File: config.mk
export PLATFORM = ihp-sg13g2
export DESIGN_NAME = alu_op_sequencer
export DESIGN_NICKNAME = d
export VERILOG_FILES = /design/src/rtl/slc3_alu_pkg.sv /design/src/rtl/alu_op_decode.sv /design/src/rtl/alu_op_sequencer.sv
export SDC_FILE = /design/constraint.sdc
export NUM_CORES = 1
export LEC_CHECK = 0
export ABC_AREA = 1
export BUFFER_PORTS_ARGS = -buffer_cell sg13g2_buf_2
export CAP_MARGIN = 25
export CORE_MARGIN = 35
export CORE_UTILIZATION = 54
export CTS_CLUSTER_DIAMETER = 50
export DETAILED_ROUTE_END_ITERATION = 10
export GPL_ROUTABILITY_DRIVEN = 0
export PLACE_DENSITY = 0.88
export SETUP_SLACK_MARGIN = 0.15
export SYNTH_ARGS = -nofsm -noshare
export SYNTH_HDL_FRONTEND = slang
export SYNTH_SLANG_ARGS = --single-unit
export TNS_END_PERCENT = 50
File: constraint.sdc
create_clock -name Clk -period 4.3 [get_ports Clk]
set_clock_uncertainty 0.05 [all_clocks]
set_input_delay 0.215 -clock Clk [delete_from_list [all_inputs] [get_ports Clk]]
set_output_delay 0.215 -clock Clk [all_outputs]
set_load 0.03 [all_outputs]
File: src/rtl/slc3_alu_pkg.sv
// Shared LC-3 operate-instruction types for the ALU, its sequencer and the control unit.
// Opcodes, ALU control encoding, sequencer states and imm5 sign extension.
package slc3_alu_pkg;

  localparam int DATA_W = 16;

  localparam logic [3:0] OP_ADD = 4'b0001;
  localparam logic [3:0] OP_AND = 4'b0101;
  localparam logic [3:0] OP_NOT = 4'b1001;

  typedef enum logic [1:0] {
    ALU_ADD  = 2'b00,
    ALU_AND  = 2'b01,
    ALU_NOT  = 2'b10,
    ALU_PASS = 2'b11
  } alu_ctrl_t;

  typedef enum logic [2:0] {
    S_IDLE,
    S_READ,
    S_EXEC,
    S_WB,
    S_ERR
  } seq_state_t;

  typedef struct packed {
    alu_ctrl_t   ctrl;
    logic        use_imm;
    logic        legal;
    logic [2:0]  sr1;
    logic [2:0]  sr2;
    logic [2:0]  dr;
    logic [4:0]  imm5;
  } dec_t;

  function automatic logic [DATA_W-1:0] sext5(input logic [4:0] v);
    return {{(DATA_W-5){v[4]}}, v};
  endfunction

endpackage

File: src/rtl/alu_op_decode.sv
// Combinational decode of an LC-3 operate instruction into ALU control,
// operand source and register-field selects.
import slc3_alu_pkg::*;

module alu_op_decode (
  input  logic [15:0] instr_i,
  output dec_t        dec_o
);

  logic [3:0] op;

  assign op = instr_i[15:12];

  always_comb begin
    dec_o.ctrl    = ALU_PASS;
    dec_o.use_imm = 1'b0;
    dec_o.legal   = 1'b0;
    dec_o.sr1     = instr_i[8:6];
    dec_o.sr2     = instr_i[2:0];
    dec_o.dr      = instr_i[11:9];
    dec_o.imm5    = instr_i[4:0];
    unique case (1'b1)
      (op == OP_ADD): begin
        dec_o.ctrl    = ALU_ADD;
        dec_o.use_imm = instr_i[5];
        dec_o.legal   = 1'b1;
      end
      (op == OP_AND): begin
        dec_o.ctrl    = ALU_AND;
        dec_o.use_imm = instr_i[5];
        dec_o.legal   = 1'b1;
      end
      // NOT has no second operand, so bit 5 is don't-care
      (op == OP_NOT): begin
        dec_o.ctrl    = ALU_NOT;
        dec_o.legal   = 1'b1;
      end
      default: ;
    endcase
  end

endmodule

File: src/rtl/alu_op_sequencer.sv
// Four-cycle controller for LC-3 ADD/AND/NOT: read, execute on the
// external ALU, write back to DR and update the condition codes.
import slc3_alu_pkg::*;

module alu_op_sequencer #(
  parameter int WIDTH  = 16,
  parameter int REG_AW = 3
) (
  input  logic              Clk,
  input  logic              Reset,
  input  logic              instr_valid,
  output logic              instr_ready,
  input  logic [WIDTH-1:0]  instr,
  output logic [REG_AW-1:0] rf_sr1_addr,
  output logic [REG_AW-1:0] rf_sr2_addr,
  input  logic [WIDTH-1:0]  rf_sr1_data,
  input  logic [WIDTH-1:0]  rf_sr2_data,
  output logic [WIDTH-1:0]  alu_a,
  output logic [WIDTH-1:0]  alu_b,
  output logic [1:0]        alu_ctrl,
  input  logic [WIDTH-1:0]  alu_result,
  output logic              rf_we,
  output logic [REG_AW-1:0] rf_dr_addr,
  output logic [WIDTH-1:0]  rf_wdata,
  output logic [2:0]        nzp,
  output logic              done,
  output logic              illegal
);

  seq_state_t        state_q, state_d;
  dec_t              dec_in;
  alu_ctrl_t         ctrl_q, ctrl_d;
  logic              use_imm_q, use_imm_d;
  logic [4:0]        imm5_q, imm5_d;
  logic [REG_AW-1:0] dr_q, dr_d;
  logic [REG_AW-1:0] sr1_q, sr1_d;
  logic [REG_AW-1:0] sr2_q, sr2_d;
  logic [WIDTH-1:0]  opa_q, opa_d;
  logic [WIDTH-1:0]  opb_q, opb_d;
  logic [WIDTH-1:0]  res_q, res_d;
  logic [2:0]        nzp_q, nzp_d;
  logic [WIDTH-1:0]  imm_ext;

  alu_op_decode u_dec (
    .instr_i (instr[15:0]),
    .dec_o   (dec_in)
  );

  assign imm_ext     = WIDTH'(signed'(sext5(imm5_q)));
  assign rf_sr1_addr = sr1_q;
  assign rf_sr2_addr = sr2_q;
  assign rf_dr_addr  = dr_q;
  assign rf_wdata    = res_q;
  assign nzp         = nzp_q;

  always_ff @(posedge Clk or posedge Reset) begin
    if (Reset) begin
      state_q   <= S_IDLE;
      ctrl_q    <= ALU_PASS;
      use_imm_q <= 1'b0;
      imm5_q    <= '0;
      dr_q      <= '0;
      sr1_q     <= '0;
      sr2_q     <= '0;
      opa_q     <= '0;
      opb_q     <= '0;
      res_q     <= '0;
      nzp_q     <= 3'b010;
    end else begin
      state_q   <= state_d;
      ctrl_q    <= ctrl_d;
      use_imm_q <= use_imm_d;
      imm5_q    <= imm5_d;
      dr_q      <= dr_d;
      sr1_q     <= sr1_d;
      sr2_q     <= sr2_d;
      opa_q     <= opa_d;
      opb_q     <= opb_d;
      res_q     <= res_d;
      nzp_q     <= nzp_d;
    end
  end

  always_comb begin
    state_d     = state_q;
    ctrl_d      = ctrl_q;
    use_imm_d   = use_imm_q;
    imm5_d      = imm5_q;
    dr_d        = dr_q;
    sr1_d       = sr1_q;
    sr2_d       = sr2_q;
    opa_d       = opa_q;
    opb_d       = opb_q;
    res_d       = res_q;
    nzp_d       = nzp_q;
    instr_ready = 1'b0;
    rf_we       = 1'b0;
    done        = 1'b0;
    illegal     = 1'b0;
    alu_ctrl    = ALU_PASS;
    alu_a       = '0;
    alu_b       = '0;
    unique case (state_q)
      S_IDLE: begin
        instr_ready = 1'b1;
        if (instr_valid) begin
          // Read addresses only move for legal ops
          if (dec_in.legal) begin
            state_d   = S_READ;
            ctrl_d    = dec_in.ctrl;
            use_imm_d = dec_in.use_imm;
            imm5_d    = dec_in.imm5;
            dr_d      = REG_AW'(dec_in.dr);
            sr1_d     = REG_AW'(dec_in.sr1);
            sr2_d     = REG_AW'(dec_in.sr2);
          end else begin
            state_d   = S_ERR;
          end
        end
      end
      S_READ: begin
        opa_d   = rf_sr1_data;
        opb_d   = use_imm_q ? imm_ext : rf_sr2_data;
        state_d = S_EXEC;
      end
      S_EXEC: begin
        alu_ctrl = ctrl_q;
        alu_a    = opa_q;
        alu_b    = opb_q;
        res_d    = alu_result;
        state_d  = S_WB;
      end
      S_WB: begin
        rf_we = 1'b1;
        done  = 1'b1;
        if (res_q[WIDTH-1])    nzp_d = 3'b100;
        else if (res_q == '0)  nzp_d = 3'b010;
        else                   nzp_d = 3'b001;
        state_d = S_IDLE;
      end
      S_ERR: begin
        illegal = 1'b1;
        state_d = S_IDLE;
      end
      default: state_d = S_IDLE;
    endcase
  end

endmodule

* Word-level counts from Yosys, hierarchy flattened
Cells that the tools add are included.
** Operators by class
- Eq/ne operators :: 8
- Multiplexer cells :: 15
- Reduce and logical (&&, ||, !) cells :: 5
** Operators by type and width (number)
- $mux 16 :: 3
- $logic_not 16->1 :: 1
- $mux 3 :: 3
- $pmux 3 s3 :: 1
- $eq 3x2->1 const B :: 2
- $pmux 2 s3 :: 1
- $mux 1 :: 5
- $eq 4x1->1 const B :: 1
- $eq 4x3->1 const B :: 1
- $eq 4x4->1 const B :: 1
- $mux 2 :: 2
- $eq 3x1->1 const B :: 1
- $eq 3x3->1 const B :: 1
- $logic_not 3->1 :: 1
- $reduce_and 3->1 :: 1
- $reduce_or 3->1 :: 1
- $ne 2x2->1 const B :: 1
- $reduce_or 2->1 :: 1
** Storage, ports and cells
- Bits in registers :: 71
- Logic and storage cells :: 39

* Longest topological paths before layout
- Word-level depth :: 6
- Depth in mapped cells :: 8
- Gate-level depth less buffers :: 6

* Modules after synthesis
From an unflattened synthesis, not the netlist that was laid out.
** Second synthesis, totals
- Cell total of the unflattened synthesis :: 371
- Area total of the unflattened synthesis :: 6061.9 sq um
** By module, submodules not included
- alu_op_sequencer :: instances 1, cells each 350, area each 5896.8 sq um, seq. area each 3478.2 sq um
- alu_op_decode :: instances 1, cells each 21, area each 165.1 sq um, seq. area each 0.0 sq um

* Least setup slack after synthesis
Ideal clock, no wire load.
- Path kind :: reg-to-output
- Start point :: reg state_q[2]
- End point :: out rf_we
- Arrival :: 0.866 ns
- Required time :: 4.035 ns
- Slack :: 3.169 ns
- Cell stages (with the launch flop) :: 5
- Path buffers :: 1
- Cells stage by stage :: dfrbpq_1 inv_1 nand2_1 nor2_1 buf_1
** On the way
- Word-level cells in the longest chain between the ends :: 2
** Ends and longest elaborated chain
- from (decl) :: line alu_op_sequencer.sv:30 : seq_state_t state_q, state_d;
- from (signal assigned) :: line alu_op_sequencer.sv:70 : state_q <= state_d;
- $eq 3x2->1
- $mux 1
- to (decl) :: line alu_op_sequencer.sv:22 : output logic rf_we,
No other way between the ends.

* Worst setup path after layout
- Start point :: reg state_q[2]
- End point :: out alu_a[1]
** On the way
- Word-level cells in the longest chain between the ends :: 2
** Ends and longest elaborated chain
- $eq 3x2->1 :: line alu_op_sequencer.sv:103 : unique case (state_q)
- $mux 16 :: line alu_op_sequencer.sv:103
- to (decl) :: line alu_op_sequencer.sv:18 : output logic [WIDTH-1:0] alu_a,
No other way between the ends.

==> flow_metrics.py <==
metrics = {
    "route": {
        "wl_per_cell_um": 28.62,
        "post_drt_via_cell_ratio": 5.139,
        "routed_wirelength_um": 14370,
        "drc": 0,
        "dr_total_vias": 2580,
        "dr.pass1.iters": 4,
        "wl_metal4_um": 219,
        "metal3_length_um": 5724,
        "wl_metal2_um": 8423,
        "ant_nets": 0,
        "drt_iter0_drc": 142,
    },
    "global_routing": {
        "grt_use_total": 0.06290,
        "grt_pass1_vias": 2529,
        "grt.busiest_layer": "Metal2",
        "gr-total-overflow": 0,
        "gr-usage-metal3": 0.08932,
        "antenna_found_initial": 0,
        "grt_max_degree": 17,
        "grt_pass1_wl_um": 19560,
        "grt.metal4_usage": 0,
        "metal2_usage": 0.1712,
    },
    "finish": {
        "drive_above_1_share": 0.3028,
        "fillers": 459,
        "final_util": 0.7405,
        "mostFrequentLayoutCell": "buf_2",
        "final_cell_mix": "buf_2 (132), dfrbpq_1 (68), inv_1 (59), o21ai_1 (47), nand2_1 (43)",
        "multi_input_area_um2": 1851,
        "seq_area_um2": 3331,
        "nets": 559,
        "area_delta_synth_final_pct": 30.90,
        "stdcell_count": 502,
        "diodes": 0,
    },
    "clock_tree": {
        "cts_setup_buffers": 0,
        "cts_buffer_depth": 2,
        "cts_tree": "done",
        "cts_root_buf": "buf_4",
        "clk_pin_slew_ns": 0.03,
        "htreeDepth": 4,
        "cts_inserted_buffers": 17,
        "clk_latency_ns": 0.33,
        "cts.sinks": 68,
    },
    "worst_setup_path": {
        "startpoint": "state_q[2]$_DFFE_PP0P_",
        "critPathKind": "flip-flop to primary output",
        "end_kind": "primary output",
        "critPathLaunchType": "flip-flop",
        "worstPathMaxFanout": 8,
        "r2r_setup_slack_ns": 2.72,
        "worstRegToRegCells": 8,
        "worstPathRequired_ns": 4.03,
        "worstReg2RegEnd": "opb_q[2]$_DFFE_PP0P_",
        "arrival_ns": 1.59,
        "crit-reg2reg-launch": "state_q[0]$_DFFE_PP0P_",
    },
    "floorplan": {
        "std_cell_rows": 26,
        "dieArea_um2": 29790,
        "start_util": 0.5657,
        "dieWidth_um": 172.6,
        "core_um2": 10050,
        "ios": 133,
        "tap_cells": 0,
        "die_h_um": 172.6,
    },
    "sta": {
        "fin_setup_tns_ns": 0,
        "worst_slew_pin_slew_ns": 0.2625,
        "setup_viol": 0,
        "fmax_mhz": 538.7,
        "drv_fanout": 1,
        "period_needed_ns": 1.856,
        "finalHoldViolCount": 0,
        "fin_crit_sh": 0.4317,
        "slew_headroom": 0.8953,
        "rsz0062_at_grt": "no",
        "slew_viol_final": 0,
    },
    "status": {
        "status": "complete, but fails checks",
        "violations": "fanout limit",
    },
    "power_and_ir_drop": {
        "ir_drop_mv": 2.533,
        "p_leak_nw": 215.9,
        "power.density_nw_per_um2": 365.8,
    },
    "placed_design": {
        "dp.cells": 465,
        "portBuffers": 132,
        "hpwlAfterDp_um": 11990,
    },
    "yosys": {
        "netlist_top_cells_area": "dfrbpq_1 (59%), mux2_1 (9.3%), o21ai_1 (7.5%)",
        "yosysSeqAreaShare": 0.5860,
        "avgSynthCellArea_um2": 17.54,
        "syn_nets": 391,
        "netlist.top_cell.by_area": "dfrbpq_1",
        "synthCells": 324,
        "ys_ff_latch": 68,
        "ys_types": 20,
        "yosys.area.top_type_share": 0.5860,
        "netlist_area_um2": 5685,
        "synth_warnings": 1,
    },
    "hold_path": {
        "whs_path_depth": 3,
        "hold_class": "input pin to flip-flop",
        "hold_path_startpoint": "instr[7]",
        "hold_end": "rf_sr1_addr[1]$_DFFE_PP0P_",
    },
    "run": {
        "maxCapViolations": 0,
    },
}
==> critical path, cell delays in order (launching register included) <==
cell	delay, ns
dfrbpq_1	0.19
inv_1	0.05
nand2_1	0.10
nor2_2	0.19
inv_1	0.18
buf_1	0.19
buf_1	0.15
nor2_1	0.08
buf_2	0.14
==> flip-flops by register name (all words and copies together) (netlist names) <==
name and flops:
ctrl_q 2, imm5_q 5, nzp 3, opa_q 16, opb_q 16, rf_dr_addr 3, rf_sr1_addr 3, rf_wdata 16
state_q 3, use_imm_q 1
==> per-layer routing <==
layer,part of all wire,vias up
Metal5,0,-
Metal4,0.015,0
Metal3,0.40,54
Metal2,0.59,1106
Metal1,-,1420
==> where the power goes <==
| part | internal [W] | switching (W) |
|---|---|---|
| Sequential | 0.00127 | 0.000103 |
| Combinational | 0.000370 | 0.000515 |
| Clock | 0.000288 | 0.000175 |
==> kinds of logic after synthesis <==
logic type,count (synthesis),share of synthesized area
buffers and inverters,68,0.08841
flip-flops,68,0.5860
AND/OR/NAND/NOR,105,0.1455
AO/OA/AOI/OAI,54,0.08745
multiplexers,29,0.09256
==> metrics by stage <==
stage | setup slack [ns] | area, um^2 | hold slack, ns | power [W]
6_report | 2.444 | 7441 | 0.01352 | 0.002722
5_1_grt | 2.300 | 7441 | 0.0003503 | 0.002853
4_1_cts | 2.407 | 7343 | 0.001239 | 0.002742
3_5_place_dp | 2.731 | 6853 | 0.2289 | 0.002273
3_3_place_gp | 2.777 | 6853 | 0.2282 | 0.002239
2_1_floorplan | 2.639 | 5685 | 0.2153 | 0.001979
==> final cells by class <==
class,instances,share of cell area
Sequential cell,68,0.4477
Inverter,47,0.03438
Timing Repair Buffer,170,0.2078
Clock buffer,17,0.05267
Clock inverter,12,0.008778
Multi-Input combinational cell,188,0.2487
==> how the worst max path moves through the flow <==
| stage | end | slack (ns) | depth (start not counted) |
|---|---|---|---|
| after floorplan | ctrl_q[0]$_DFFE_PP1P_ | 2.64 | 1 |
| after global placement | opb_q[1]$_DFFE_PP0P_ | 2.78 | 8 |
| after detailed placement | opb_q[3]$_DFFE_PP0P_ | 2.73 | 8 |
| after CTS | alu_a[1] | 2.41 | 8 |
| after global routing | alu_a[1] | 2.30 | 8 |
| final | alu_a[1] | 2.44 | 8 |
==> cells in the mapped netlist <==
master    number
o21ai_1       47
buf_1          7
buf_4          2
nand2b_1       5
nor2_2         1
nor2_1        31
nor3_2         1
nand2_1       43
inv_1         47
nor2b_1       18
a22oi_1        1
a21oi_2        1
buf_8          4
mux2_1        29
or2_1          1
buf_2          8
nand3_1        2
a21oi_1        5
dfrbpq_1      68
nor3_1         3
==> what timing repair did <==
item,4_1_cts,5_1_grt
gates resized for setup,0,0
setup endpoints to repair,0,0
hold endpoints to repair,2,6
hold buffers,2,6
Note: power is estimated with default switching activity, not from simulation.
